==> src/rtl/apb_master_arbiter_pkg.sv <==
// ============================================================================
// Module     : apb_arb_pkg
// Description: Shared FSM encoding and master index constants for the
//              two-requester APB master arbiter.
// Revision   : 1.0 - initial release
// ============================================================================
`default_nettype none

package apb_arb_pkg;

    typedef enum logic [1:0] {
        IDLE   = 2'd0,
        SETUP  = 2'd1,
        ACCESS = 2'd2
    } arb_state_t;

    localparam logic M0 = 1'b0;
    localparam logic M1 = 1'b1;

endpackage : apb_arb_pkg

`default_nettype wire

==> src/rtl/apb_master_arbiter_rr_picker.sv <==
// ============================================================================
// Module     : apb_rr_picker
// Description: Combinational two-way grant picker, round-robin or fixed
//              priority (m0 wins ties) selected by ROUND_ROBIN.
// Revision   : 1.0 - initial release
// ============================================================================
`default_nettype none

module apb_rr_picker
    import apb_arb_pkg::*;
#(
    parameter int ROUND_ROBIN = 1
) (
    input  logic i_req0,
    input  logic i_req1,
    input  logic i_last_grant,
    output logic o_grant
);

    always_comb begin
        o_grant = M0;
        if (i_req0 && i_req1) begin
            // On a tie the master that was not served last goes first
            o_grant = (ROUND_ROBIN != 0) ? ~i_last_grant : M0;
        end else if (i_req1) begin
            o_grant = M1;
        end
    end

endmodule : apb_rr_picker

`default_nettype wire

==> src/rtl/apb_master_arbiter.sv <==
// ============================================================================
// Module     : apb_master_arbiter
// Description: Shares one APB master port between m0 (fetch) and m1
//              (load/store); optional ACCESS timeout via APB_ARB_TIMEOUT_EN.
// Revision   : 1.0 - initial release
// ============================================================================
`default_nettype none

module apb_master_arbiter
    import apb_arb_pkg::*;
#(
    parameter int ADDR_WIDTH     = 32,
    parameter int DATA_WIDTH     = 32,
    parameter int ROUND_ROBIN    = 1,
    parameter int TIMEOUT_CYCLES = 256
) (
    input  logic                  pclk,
    input  logic                  presetn,
    input  logic                  m0_req,
    input  logic [ADDR_WIDTH-1:0] m0_addr,
    input  logic [DATA_WIDTH-1:0] m0_wdata,
    input  logic                  m0_write,
    input  logic [3:0]            m0_strb,
    output logic                  m0_done,
    output logic [DATA_WIDTH-1:0] m0_rdata,
    output logic                  m0_err,
    input  logic                  m1_req,
    input  logic [ADDR_WIDTH-1:0] m1_addr,
    input  logic [DATA_WIDTH-1:0] m1_wdata,
    input  logic                  m1_write,
    input  logic [3:0]            m1_strb,
    output logic                  m1_done,
    output logic [DATA_WIDTH-1:0] m1_rdata,
    output logic                  m1_err,
    output logic                  psel,
    output logic                  penable,
    output logic                  pwrite,
    output logic [ADDR_WIDTH-1:0] paddr,
    output logic [DATA_WIDTH-1:0] pdata,
    output logic [3:0]            pstb,
    input  logic [DATA_WIDTH-1:0] prdata,
    input  logic                  pready,
    input  logic                  perr
);

    arb_state_t r_state;
    arb_state_t w_state_nxt;

    logic                  r_psel;
    logic                  r_penable;
    logic                  r_pwrite;
    logic [ADDR_WIDTH-1:0] r_paddr;
    logic [DATA_WIDTH-1:0] r_pdata;
    logic [3:0]            r_pstb;
    logic                  r_grant;
    logic                  r_last_grant;
    logic                  r_m0_done;
    logic                  r_m1_done;
    logic [DATA_WIDTH-1:0] r_m0_rdata;
    logic [DATA_WIDTH-1:0] r_m1_rdata;
    logic                  r_m0_err;
    logic                  r_m1_err;

    logic                  w_elig0;
    logic                  w_elig1;
    logic                  w_pick;
    logic                  w_pick_write;
    logic                  w_grant_en;
    logic                  w_complete;
    logic                  w_timeout;
    logic                  w_err;
    logic [DATA_WIDTH-1:0] w_rdata;

    // A master being acknowledged this cycle may still hold req; skip it
    assign w_elig0 = m0_req & ~r_m0_done;
    assign w_elig1 = m1_req & ~r_m1_done;

    apb_rr_picker #(
        .ROUND_ROBIN (ROUND_ROBIN)
    ) u_picker (
        .i_req0       (w_elig0),
        .i_req1       (w_elig1),
        .i_last_grant (r_last_grant),
        .o_grant      (w_pick)
    );

    assign w_pick_write = (w_pick == M1) ? m1_write : m0_write;

`ifdef APB_ARB_TIMEOUT_EN
    localparam int c_cnt_w = $clog2(TIMEOUT_CYCLES + 1);

    logic [c_cnt_w-1:0] r_to_cnt;

    always_ff @(posedge pclk or negedge presetn) begin
        if (!presetn) begin
            r_to_cnt <= '0;
        end else if (r_state == SETUP) begin
            r_to_cnt <= '0;
        end else if (r_state == ACCESS && !pready) begin
            r_to_cnt <= r_to_cnt + c_cnt_w'(1);
        end
    end

    // Fires on the stall cycle that brings the count to TIMEOUT_CYCLES
    assign w_timeout = (r_state == ACCESS) && !pready &&
                       (r_to_cnt == c_cnt_w'(TIMEOUT_CYCLES - 1));
`else
    logic w_unused_timeout;
    assign w_unused_timeout = ^TIMEOUT_CYCLES;
    assign w_timeout        = 1'b0;
`endif

    assign w_err   = perr | w_timeout;
    assign w_rdata = (!r_pwrite && !w_err) ? prdata : '0;

    always_ff @(posedge pclk or negedge presetn) begin
        if (!presetn) begin
            r_state <= IDLE;
        end else begin
            r_state <= w_state_nxt;
        end
    end

    always_comb begin
        w_state_nxt = r_state;
        w_grant_en  = 1'b0;
        w_complete  = 1'b0;
        case (r_state)
            IDLE: begin
                if (w_elig0 || w_elig1) begin
                    w_state_nxt = SETUP;
                    w_grant_en  = 1'b1;
                end
            end
            SETUP: begin
                w_state_nxt = ACCESS;
            end
            ACCESS: begin
                if (pready || w_timeout) begin
                    w_state_nxt = IDLE;
                    w_complete  = 1'b1;
                end
            end
            default: begin
                w_state_nxt = IDLE;
            end
        endcase
    end

    always_ff @(posedge pclk or negedge presetn) begin
        if (!presetn) begin
            r_psel       <= 1'b0;
            r_penable    <= 1'b0;
            r_pwrite     <= 1'b0;
            r_paddr      <= '0;
            r_pdata      <= '0;
            r_pstb       <= 4'b0;
            r_grant      <= M0;
            r_last_grant <= M1;
            r_m0_done    <= 1'b0;
            r_m1_done    <= 1'b0;
            r_m0_rdata   <= '0;
            r_m1_rdata   <= '0;
            r_m0_err     <= 1'b0;
            r_m1_err     <= 1'b0;
        end else begin
            r_m0_done  <= 1'b0;
            r_m1_done  <= 1'b0;
            r_m0_rdata <= '0;
            r_m1_rdata <= '0;
            r_m0_err   <= 1'b0;
            r_m1_err   <= 1'b0;
            if (w_grant_en) begin
                r_psel       <= 1'b1;
                r_grant      <= w_pick;
                r_last_grant <= w_pick;
                r_pwrite     <= w_pick_write;
                r_paddr      <= (w_pick == M1) ? m1_addr  : m0_addr;
                r_pdata      <= (w_pick == M1) ? m1_wdata : m0_wdata;
                r_pstb       <= w_pick_write ? ((w_pick == M1) ? m1_strb : m0_strb) : 4'b0;
            end
            if (r_state == SETUP) begin
                r_penable <= 1'b1;
            end
            if (w_complete) begin
                r_psel    <= 1'b0;
                r_penable <= 1'b0;
                if (r_grant == M1) begin
                    r_m1_done  <= 1'b1;
                    r_m1_err   <= w_err;
                    r_m1_rdata <= w_rdata;
                end else begin
                    r_m0_done  <= 1'b1;
                    r_m0_err   <= w_err;
                    r_m0_rdata <= w_rdata;
                end
            end
        end
    end

    assign psel     = r_psel;
    assign penable  = r_penable;
    assign pwrite   = r_pwrite;
    assign paddr    = r_paddr;
    assign pdata    = r_pdata;
    assign pstb     = r_pstb;
    assign m0_done  = r_m0_done;
    assign m1_done  = r_m1_done;
    assign m0_rdata = r_m0_rdata;
    assign m1_rdata = r_m1_rdata;
    assign m0_err   = r_m0_err;
    assign m1_err   = r_m1_err;

endmodule : apb_master_arbiter

`default_nettype wire

==> config.mk <==
export PLATFORM = asap7
export DESIGN_NAME = apb_master_arbiter
export DESIGN_NICKNAME = d
export VERILOG_FILES = /design/src/rtl/apb_master_arbiter_pkg.sv /design/src/rtl/apb_master_arbiter_rr_picker.sv /design/src/rtl/apb_master_arbiter.sv
export SDC_FILE = /design/constraint.sdc
export NUM_CORES = 1
export LEC_CHECK = 0
export BUFFER_PORTS_ARGS = -buffer_cell BUFx2_ASAP7_75t_R
export CAP_MARGIN = 20
export CORE_MARGIN = 0.75
export CORE_UTILIZATION = 38
export CORNER = TC
export CTS_CLUSTER_DIAMETER = 20
export DETAILED_ROUTE_END_ITERATION = 12
export GPL_ROUTABILITY_DRIVEN = 0
export GPL_TIMING_DRIVEN = 0
export PLACE_DENSITY_LB_ADDON = 0.2
export SLEW_MARGIN = 10
export SYNTH_ARGS = -nofsm -noshare
export SYNTH_HDL_FRONTEND = slang
export SYNTH_SLANG_ARGS = --single-unit
==> constraint.sdc <==
# times in ps, capacitances in fF
create_clock -name pclk -period 675 [get_ports pclk]
set_input_delay 33.75 -clock pclk [delete_from_list [all_inputs] [get_ports pclk]]
set_output_delay 33.75 -clock pclk [all_outputs]
set_load 0.5 [all_outputs]
* Word level (Yosys, flattened, before mapping)
Cells that the tools add are included.
** Word-level totals
- Register bits after elaboration :: 143
- Bits of input ports :: 176
** Cells by class
- Equality and inequality tests :: 4
- Multiplexer cells :: 31
- Bitwise logic cells :: 5
- Reduce and logical (&&, ||, !) cells :: 9
** Operators by type and width (count)
- $mux 32 :: 7
- $mux 1 :: 19
- $mux 4 :: 2
- $pmux 2 s3 :: 1
- $mux 2 :: 2
- $ne 2x2->1 const B :: 2
- $reduce_bool 2->1 :: 2
- $not 1->1 :: 3
- $and 1x1->1 :: 2
- $eq 2x1->1 const B :: 1
- $eq 2x2->1 const B :: 1
- $logic_and 1x1->1 :: 2
- $logic_not 1->1 :: 2
- $logic_not 2->1 :: 1
- $reduce_and 2->1 :: 1
- $logic_or 1x1->1 :: 1

* Depth between registers and ports, before layout
Gate-level depths: netlist of run 1.
- Word-level depth :: 7
- Mapped depth :: 6
- Depth with buffers taken out :: 4

* By module
A second synthesis of run 1 with hierarchy kept.
** Second synthesis, totals
- Cells, all modules :: 698
- Area, all modules :: 98.021 µm²
** Modules (own cells, without submodules)
- apb_master_arbiter :: instances 1, cells each 696, area each 97.846 µm², seq. area each 54.208 µm²
- apb_rr_picker :: instances 1, cells each 2, area each 0.175 µm², seq. area each 0.000 µm²

* Worst setup path before layout of run 1
OpenSTA, ideal clock, no wires.
- Path type :: register to register
- From :: register r_m0_done (netlist: m0_done)
- To :: register r_paddr[13] (netlist: paddr[13])
- Setup time :: 18.8 ps
- Arrival time :: 217.6 ps
- Setup slack :: 438.6 ps
- Stages on the path, launching flop included :: 6
- Path buffers :: 2
- Clock period less this slack :: 236.4 ps
- Path through :: DFFASRHQNx1 AO22x2 NAND3x2 BUFx3 BUFx2 OA21x2
** On the way
- Word-level cells in the longest chain between the ends :: 5
- Elaborated cells between the ends (all ways) :: 8
** Ends and longest elaborated chain
- start: declaration :: RTL line apb_master_arbiter.sv:57 : logic r_m0_done;
- start signal: assignment :: RTL line apb_master_arbiter.sv:160 : r_m0_done <= 1'b0;
- start signal: assignment :: RTL line apb_master_arbiter.sv:167 : r_m0_done <= 1'b0;
- start signal: assignment :: RTL line apb_master_arbiter.sv:193 : r_m0_done <= 1'b1;
- $not 1->1 * :: RTL line apb_master_arbiter.sv:75 : assign w_elig0 = m0_req & ~r_m0_done;
- $and 1x1->1 * :: RTL line apb_master_arbiter.sv:75
- $logic_and 1x1->1 / $logic_or 1x1->1 (equally long branches) :: RTL line apb_master_arbiter_rr_picker.sv:22, apb_master_arbiter.sv:130
- $mux 1, on equally long branches :: RTL line apb_master_arbiter_rr_picker.sv:22, apb_master_arbiter.sv:130
- $mux 32 / $mux 1 (equally long branches) :: RTL line apb_master_arbiter.sv:178, apb_master_arbiter.sv:128
- end signal: assignment :: RTL line apb_master_arbiter.sv:178 : r_paddr <= (w_pick == M1) ? m1_addr : m0_addr;
- end: declaration :: RTL line apb_master_arbiter.sv:52 : logic [ADDR_WIDTH-1:0] r_paddr;
Mark *: on every way between the ends. The rest lies on a longest branch, timed or not.
A chain may end at the register's enable or synchronous reset.

* Final worst setup path of run 1
- From :: register r_state[1]
- To :: register r_m0_rdata[16] (netlist: m0_rdata[16])
** On the way
- Word-level cells in the longest chain between the ends :: 3
** Ends and longest elaborated chain
- start: declaration :: RTL line apb_master_arbiter.sv:46 : arb_state_t r_state;
- start signal: assignment :: RTL line apb_master_arbiter.sv:120 : r_state <= w_state_nxt;
- $eq 2x2->1 :: RTL line apb_master_arbiter.sv:128 : case (r_state)
- $mux 1 :: RTL line apb_master_arbiter.sv:128
- $mux 32 :: RTL line apb_master_arbiter.sv:185 : if (w_complete) begin
- end signal: assignment :: RTL line apb_master_arbiter.sv:195 : r_m0_rdata <= w_rdata;
- end: declaration :: RTL line apb_master_arbiter.sv:59 : logic [DATA_WIDTH-1:0] r_m0_rdata;
No other way between the ends.

==> results.cfg, run 1 <==
[yosys]
synth_top_area_share = 0.543
synthTopCellsByArea = DFFASRHQNx1, OA211x2, OA21x2
synth_cell_type_count = 22
synth_cells = 700
yosys.area.top_type = DFFASRHQNx1
postSynthAreaPerCell_um2 = 0.143
synth-seq-cells = 143
yosysSeqAreaShare = 0.543
synth_area_um2 = 99.8
synth_warnings = 1

[route]
drcViolationCount = 0
firstDrtPassIters = 4
viasPerCell = 5.98
drtIter0Drc = 225
wl_m3_mm = 1.34
avgRoutedWirePerCell_um = 1.83
drt_wl_total_mm = 2.77
ant_nets = 0
wl_m4_um = 296
vias = 9047
wl_m2_um = 968

[place]
place_area_um2 = 133
numPlacedInstances = 1276
place.port_buffers = 314
dpl.hpwl_mm = 2.00

[clocking]
h-tree-depth = 4
cts-root-buf = BUFx4
clk_latency_ps = 85
cts_tree = built
post_cts.repair.setup_buffers = 0
cts_made_buffers = 17
clk_pin_slew_worst_paths_ps = 18
clk_path_buf_depth = 2
numClockSinks = 143

[timing]
relSlewSlack = 0.665
fin_tns_setup_ps = 0
finalHoldViolations = 0
slew_viol_final = 0
setup_viol = 0
post-route-period-util = 0.409
worst_pin_slew_ps = 107
timing.final.crit_period_ps = 276
fmax_mhz = 3630
rsz0062_at_grt = false
worst_clock_skew_ps = 6.13

[worst_setup_path]
critical_path_required_ps = 739
crit_path_start_kind = flop
cp_slowest_cell = DFFASRHQNx1
crit_buf_inv = 3
path_class = reg2reg
rr_startpoint = r_state[1]$_DFFE_PN0P_
crit_fanout = 10
crit_path_end_kind = flop
crit_arrival_ps = 340
cp_top_family = simple AND/OR/NAND/NOR gates
slowest_delay_ps = 82
startpoint = r_state[1]$_DFFE_PN0P_
path_cells = INVx1 > AND3x4 > AND2x2 > BUFx2 > AND3x1 > BUFx2
cp_common_cell = BUFx2

[global_routing]
grt.total_usage = 0.108
grt_pass1_wl_mm = 4.39
grt_max_degree = 64
grt_pass1_vias = 8985
overflow = 0

[die]
die_w_um = 17.7
rows = 59
die_y_um = 17.7
io_pins = 315
core_um2 = 257
start_util = 0.388
design.die.area_um2 = 313

[finish]
nFillCells = 1394
syn_to_final_growth_pct = 54.2
diodes = 0
drive_gt1_frac = 0.539
final_area_um2 = 154
utilization = 0.598
final_cells = 1512
final_cell_mix = BUFx2, INVx1, DFFASRHQNx1, TIEHIx1, AO21x1
final_nets = 1557
final_common_cell = BUFx2

[power]
powerDensity_nw_per_um2 = 7030
irDropWorstVdd_mv = 3.17
leakage_uw = 0.114

[flow_run]
max_cap_viol_count = 0

[hold_path]
hold_path.class = in2async

[status]
status = complete, no violations
-- cells in the mapped netlist, drive strengths merged --
| master | count |
|---|---|
| NAND3 | 1 |
| NAND2 | 67 |
| INV | 146 |
| TIEHI | 1 |
| AO21 | 71 |
| OAI21 | 2 |
| AOI211 | 1 |
| OA21 | 64 |
| BUF | 56 |
| DFFASRHQN | 143 |
| AO22 | 5 |
| NOR2 | 2 |
| OA211 | 69 |
| AND3 | 67 |
| OR3 | 1 |
| AND2 | 3 |
| AOI21 | 1 |
-- stage by stage --
step / total power, uW / setup WS (ps) / hold WS [ps]
floorplan: 685 / 439 / 7.08
global placement: 832 / 276 / 53.7
detailed placement: 835 / 398 / 40.2
CTS: 1090 / 391 / 1.18
global route: 1130 / 379 / 0.892
finish: 1080 / 399 / 3.23
-- worst reg2reg max path, stage by stage, from the launching register on --
cell	delay [ps]
DFFASRHQNx1	82
INVx1	21
AND3x4	34
AND2x2	32
BUFx2	37
AND3x1	31
BUFx2	19
-- power by group --
group	total, uW	switching [uW]	internal, uW
registers	359	50.3	309
clock network	235	117	118
logic	488	229	259
total	1080	396	686
-- area by class of cell --
type | instances | area [um^2] | share of cell area
buffer | 56 | 4.33 | 0.0281
clock buffer | 18 | 3.44 | 0.0224
clock inverter | 14 | 2.33 | 0.0152
inverter | 146 | 6.39 | 0.0415
multi-input combinational | 354 | 34.8 | 0.226
sequential | 143 | 54.2 | 0.352
tap | 118 | 3.44 | 0.0224
tie | 143 | 6.25 | 0.0406
timing repair buffer | 520 | 38.7 | 0.251
-- per-layer routing --
metal,global-route usage,up-vias,part of all wire
M3,0.218,661,0.48
M7,0,-,0
M5,0.0415,2,0.059
M1,-,3483,-
M4,0.0375,218,0.11
M2,0.232,4683,0.35
M6,0,0,0
-- timing repair --
item,CTS,global route
hold buffers,204,0
endpoints found under the hold margin,195,0
setup endpoints to repair,0,0
gates resized for setup,0,0
-- logic make-up after synthesis --
kind of cell / Yosys count / share of synthesized area
AND/OR/NAND/NOR: 141 / 0.128
AO/OA/AOI/OAI: 213 / 0.221
flip-flops: 143 / 0.543
buffers and inverters: 202 / 0.107
other: 1 / 0.000438
-- state kept, by name, indices dropped and copies added (netlist names), 2 cells and up --
signal,flops
m1_rdata,32
r_state,2
m0_rdata,32
pstb,4
paddr,32
pdata,32
-- worst paths after layout --
path,end,slack (ps),depth (start not counted)
hold / removal,pdata[27]$_DFFE_PN0P_,3,4
max in group asynchronous,m1_rdata[3]$_DFF_PN0_,621,4
hold reg to reg,psel$_DFFE_PN0P_,57,1
setup reg to reg,m0_rdata[16]$_DFF_PN0_,399,6
setup / recovery,m0_rdata[16]$_DFF_PN0_,399,6
min in group pclk,m1_err$_DFF_PN0_,5,4
No activity file was read; power rests on OpenSTA's default activity.
==> run 2: changes to the inputs <==
--- a/config.mk
+++ b/config.mk
@@ -5,6 +5,7 @@
 export SDC_FILE = /design/constraint.sdc
 export NUM_CORES = 1
 export LEC_CHECK = 0
+export ABC_AREA = 1
 export BUFFER_PORTS_ARGS = -buffer_cell BUFx2_ASAP7_75t_R
 export CAP_MARGIN = 20
 export CORE_MARGIN = 0.75
==> constraint.sdc (replaced) <==
# times in ps, capacitances in fF
create_clock -name pclk -period 285 [get_ports pclk]
set_input_delay 14.25 -clock pclk [delete_from_list [all_inputs] [get_ports pclk]]
set_output_delay 14.25 -clock pclk [all_outputs]
set_load 0.5 [all_outputs]
==> run 2 against run 1 <==
Against the previous run:
- largest power group unchanged
- the run now ends with hold timing unresolved
- clock-buffer cell count rose by 1
- maximum frequency about the same
- non-clock buffer count up 376
- clock power grew to 2.6 times the previous value
- power grew to 2.6 times the previous value
- cell count is 26% higher
- worst hold slack got worse by 19 ps
- routed wire length rose by 23%
- design area up 21%
- critical path depth grew 1
==> results.cfg, run 2 <==
[finish]
final_common_cell = BUFx2
drive_gt1_frac = 0.555
final_nets = 1953
final_area_um2 = 186
final_cell_mix = BUFx2, OAI21x1, INVx1
syn_to_final_growth_pct = 79.9
utilization = 0.698
diodes = 0

[worst_setup_path]
critical_path_required_ps = 348
path_class = reg2reg
slowest_delay_ps = 68
path_cells = AND2x4 > OAI21x1 > BUFx6f > BUFx2 > NOR2x1 > BUFx2 > OAI21x1
cp_slowest_cell = DFFASRHQNx1
crit_path_start_kind = flop
crit_arrival_ps = 339
reg2reg_depth = 7
crit_path_end_kind = flop
crit_fanout = 10

[clocking]
clk_path_buf_depth = 2
cts_tree = built
cts_made_buffers = 17
clk_pin_slew_worst_paths_ps = 18
cts-root-buf = BUFx4
numClockSinks = 143
clk_latency_ps = 85
h-tree-depth = 4

[yosys]
synth_common_cells = OAI21x1, INVx1, DFFASRHQNx1
yosysSeqAreaShare = 0.524
synth_top_area_share = 0.524
synth_cell_type_count = 20
synthTopCellsByArea = DFFASRHQNx1, OAI21x1, INVx1
synthFlopType = DFFASRHQNx1
postSynthAreaPerCell_um2 = 0.145
synth_warnings = 1
synth_area_um2 = 103
synth_cells = 712
async_flop_share = 1.00
synth-seq-cells = 143
synth.most_common_cell = OAI21x1
yosys.area.top_type = DFFASRHQNx1

[route]
drcViolationCount = 0
firstDrtPassIters = 4
avgRoutedWirePerCell_um = 1.78
drt_wl_total_mm = 3.40
viasPerCell = 5.75
drtIter0Drc = 166
ant_nets = 0
vias = 10986

[die]
rows = 60
die_y_um = 18
io_pins = 315
design.die.area_um2 = 324
start_util = 0.388
core_um2 = 267
die_w_um = 18

[timing]
slew_viol_final = 0
fin_tns_setup_ps = 0
worst_pin_slew_ps = 235
fmax_mhz = 3620
setup_viol = 0
finalHoldViolations = 35
post-route-period-util = 0.968
setup_ws_ps = 9.07
relSlewSlack = 0.264
worst_clock_skew_ps = 5.98
fin_hold_ws_ps = -15.6
timing.final.crit_period_ps = 276

[global_routing]
grt_pass1_wl_mm = 4.44
grt.total_usage = 0.107
grt_pass1_vias = 9326
overflow = 0
grt_max_degree = 55

[place]
dpl.hpwl_mm = 2.02
place_area_um2 = 137
place.port_buffers = 314
pre_cts_ws_ps = 10.1

[power]
irDropWorstVdd_mv = 8.55
powerDensity_nw_per_um2 = 15000
leakage_uw = 0.139

[status]
violations = hold timing
status = complete, but fails checks

[hold_path]
hold_path.class = in2reg
min_path_cells = 5

[flow_run]
max_cap_viol_count = 0
run 2: report_power, final:
| group | leakage, uW | internal [uW] | switching, uW |
|---|---|---|---|
| clock network | 0.00776 | 307 | 295 |
| registers | 0.0225 | 714 | 54.1 |
| logic | 0.109 | 592 | 836 |
run 2: kinds of logic (layout without fill, tap and decap cells):
kind of cell,count (synthesis),in the layout,share of synthesized area
AND/OR/NAND/NOR,152,152,0.131
AO/OA/AOI/OAI,213,213,0.239
buffers and inverters,203,1139,0.105
other,1,143,0.000423
flip-flops,143,143,0.524
run 2: worst max-delay path: cells and delay by family, from the launching register on:
kind | cells | cell delay [ps]
AO/OA/AOI/OAI | 2 | 33
buffers and inverters | 3 | 92
AND/OR/NAND/NOR | 2 | 55
flip-flops | 1 | 68
run 2: per-stage QoR:
| step | std cells | total power, uW |
|---|---|---|
| finish | 1910 | 2800 |
| global route | 1910 | 2910 |
| CTS | 1588 | 2690 |
| detailed placement | 1290 | 2030 |
| global placement | 1288 | 2020 |
| floorplan | 854 | 1670 |
run 2: layout make-up:
type,count,area [um^2]
sequential,143,54.2
buffer,48,4.13
inverter,155,6.79
clock buffer,19,3.75
timing repair buffer,904,66.8
tie,143,6.25
tap,120,3.50
clock inverter,13,2.45
multi-input combinational,365,38.3
fill,1250,80.7
run 2: path summary, 6_finish.rpt:
path                               startpoint                endpoint  slack (ps)
max                         m1_done$_DFF_PN0_   paddr[10]$_DFFE_PN0P_           9
min                               m1_addr[23]   paddr[23]$_DFFE_PN0P_         -16
max reg2reg                 m1_done$_DFF_PN0_   paddr[10]$_DFFE_PN0P_           9
min reg2reg                pwrite$_DFFE_PN0P_      pwrite$_DFFE_PN0P_          56
max in group asynchronous             presetn   paddr[20]$_DFFE_PN0P_         185
min in group asynchronous             presetn  m1_rdata[13]$_DFF_PN0_          11
run 2: timing repair:
action | in CTS | in global routing
hold buffers | 266 | 320
endpoints found under the setup margin | 0 | 25
hold endpoints to repair | 197 | 77
setup buffers | 0 | 2
resized for setup | 0 | 2
run 2: layer usage:
metal / wire, um / GRT usage
M2: 1070 / 0.228
M3: 1760 / 0.219
M4: 403 / 0.0421
M5: 165 / 0.0375
M6: 0 / 0
M7: 0 / 0
==> run 3: changes to the inputs <==
--- a/config.mk
+++ b/config.mk
@@ -5,7 +5,6 @@
 export SDC_FILE = /design/constraint.sdc
 export NUM_CORES = 1
 export LEC_CHECK = 0
-export ABC_AREA = 1
 export BUFFER_PORTS_ARGS = -buffer_cell BUFx2_ASAP7_75t_R
 export CAP_MARGIN = 20
 export CORE_MARGIN = 0.75
==> run 3 against run 2 <==
Against the previous run:
- the flow now finishes without violations
- combinational power decreased by 13%
- routed wire length decreased by 12%
- core utilization decreased by 5.0 points
- cell count decreased by 12%
- via count fell by 8.4%
- power decreased by 5.4%
- global-route usage rose by 0.34 points
- die area fell by 3.3%
- maximum frequency grew 0.20%
- clock skew shrank 0.30 ps
- first-iteration DRC count rose by 33%
- largest cell class unchanged
==> results.cfg, run 3 (synthesis gave the netlist of run 1 again) <==
[status]
status = complete, no violations

[finish]
utilization = 0.648
final_nets = 1729
diodes = 0
final_cells = 1684
final_common_cell = BUFx2
regArea_um2 = 54.2
drive_gt1_frac = 0.590
nFillCells = 1357
syn_to_final_growth_pct = 66.9
multiInputGateArea_um2 = 34.8
final_area_um2 = 167
final_cell_mix = BUFx2, INVx1, DFFASRHQNx1, TIEHIx1, AO21x1

[route]
avgRoutedWirePerCell_um = 1.77
vias = 10058
drtIter0Drc = 220
drt_wl_total_mm = 2.98
viasPerCell = 5.97
firstDrtPassIters = 4
drcViolationCount = 0
ant_nets = 0

[clocking]
h-tree-depth = 4
clk_path_buf_depth = 2
cts_tree = built
numClockSinks = 143
cts-root-buf = BUFx4
clk_pin_slew_worst_paths_ps = 18
cts_made_buffers = 17
clk_latency_ps = 84

[hold_path]
hold_end = pwrite$_DFFE_PN0P_
hold_path.class = in2reg
min_path_cells = 5
min_from = m1_write

[power]
irDropWorstVdd_mv = 7.63
leakage_uw = 0.126
powerDensity_nw_per_um2 = 15900

[timing]
fmax_mhz = 3630
finalHoldViolations = 0
timing.final.crit_period_ps = 275
relSlewSlack = 0.591
post-route-period-util = 0.966
setup_viol = 0
slew_viol_final = 0
rsz0062_at_grt = false
fin_hold_ws_ps = 0.508
worst_clock_skew_ps = 5.68
fin_tns_setup_ps = 0
worst_pin_slew_ps = 131

[die]
die_y_um = 17.7
rows = 59
design.die.area_um2 = 313
io_pins = 315
start_util = 0.388
die_w_um = 17.7
core_um2 = 257

[worst_setup_path]
critical_path_required_ps = 350
timing.rr.end = m0_rdata[16]$_DFF_PN0_
crit_path_end_kind = flop
rr_startpoint = r_state[1]$_DFFE_PN0P_
path_class = reg2reg
r2r_slack_ps = 10
reg2reg_depth = 6
crit_fanout = 10
crit_path_start_kind = flop
crit_arrival_ps = 340

[global_routing]
overflow = 0
grt_pass1_vias = 9305
grt_pass1_wl_mm = 4.50
grt.total_usage = 0.111
grt_max_degree = 64

[place]
numPlacedInstances = 1276
dpl.hpwl_mm = 2.00
place_area_um2 = 133
place.port_buffers = 314

[flow_run]
max_cap_viol_count = 0
## run 3: cell count changes in the layout (fill, tap and decap cells not counted), sizes merged, moves of 63 or more
cell | before | now
AO21 | 2 | 71
BUF | 971 | 766
NAND2 | 3 | 67
NOR2 | 78 | 2
OA21 | 1 | 64
OA211 | 0 | 69
OAI21 | 205 | 2
## run 3: critical path, cell delays in order, from the launching register on
cell and delay, ps:
DFFASRHQNx1 82, INVx1 21, AND3x4 34, AND2x2 31, BUFx2 36, AND3x1 30
BUFx2 19
## run 3: final cells by class
class,count,share of cell area
Tie cell,143,0.0376
Clock buffer,18,0.0207
Timing Repair Buffer,692,0.308
Inverter,146,0.0383
Tap cell,118,0.0207
Sequential cell,143,0.325
Multi-Input combinational cell,354,0.209
Buffer,56,0.0260
Clock inverter,14,0.0140
## run 3: power breakdown
part | switching, uW | internal [uW]
clock network | 278 | 280
registers | 120 | 731
logic | 566 | 673
## run 3: stage by stage
stage,setup WS (ps),power [uW]
floorplan,48.6,1620
global placement,-94.4,1970
detailed placement,7.93,1980
CTS,0.508,2610
global route,1.03,2750
finish,9.62,2650
## run 3: metal layers
metal | wire (um) | up-vias | part of all wire | GRT usage
M2 | 1010 | 5207 | 0.34 | 0.235
M4 | 315 | 227 | 0.11 | 0.0375
M1 | - | 3827 | - | -
M7 | 0 | - | 0 | 0
M6 | 0 | 0 | 0 | 0
M5 | 188 | 0 | 0.063 | 0.0473
M3 | 1460 | 797 | 0.49 | 0.224
## run 3: worst max path at each step
| stage | startpoint | cells after the start | end | slack, ps |
|---|---|---|---|---|
| detailed placement | m0_done$_DFF_PN0_ | 5 | pstb[0]$_DFFE_PN0P_ | 8 |
| floorplan | m0_done$_DFF_PN0_ | 5 | paddr[13]$_DFFE_PN0P_ | 49 |
| global route | r_state[1]$_DFFE_PN0P_ | 6 | m1_rdata[10]$_DFF_PN0_ | 1 |
| finish | r_state[1]$_DFFE_PN0P_ | 6 | m0_rdata[16]$_DFF_PN0_ | 10 |
| CTS | m0_done$_DFF_PN0_ | 5 | pstb[3]$_DFFE_PN0P_ | 0.5 |
| global placement | presetn | 1 | r_last_grant$_DFFE_PN1P_ | -94 |
## run 3: what timing repair did
action	in CTS	in global routing
setup buffers	0	5
hold buffers	264	107
resized for setup	0	0
endpoints found under the hold margin	281	49
setup endpoints to repair	0	19
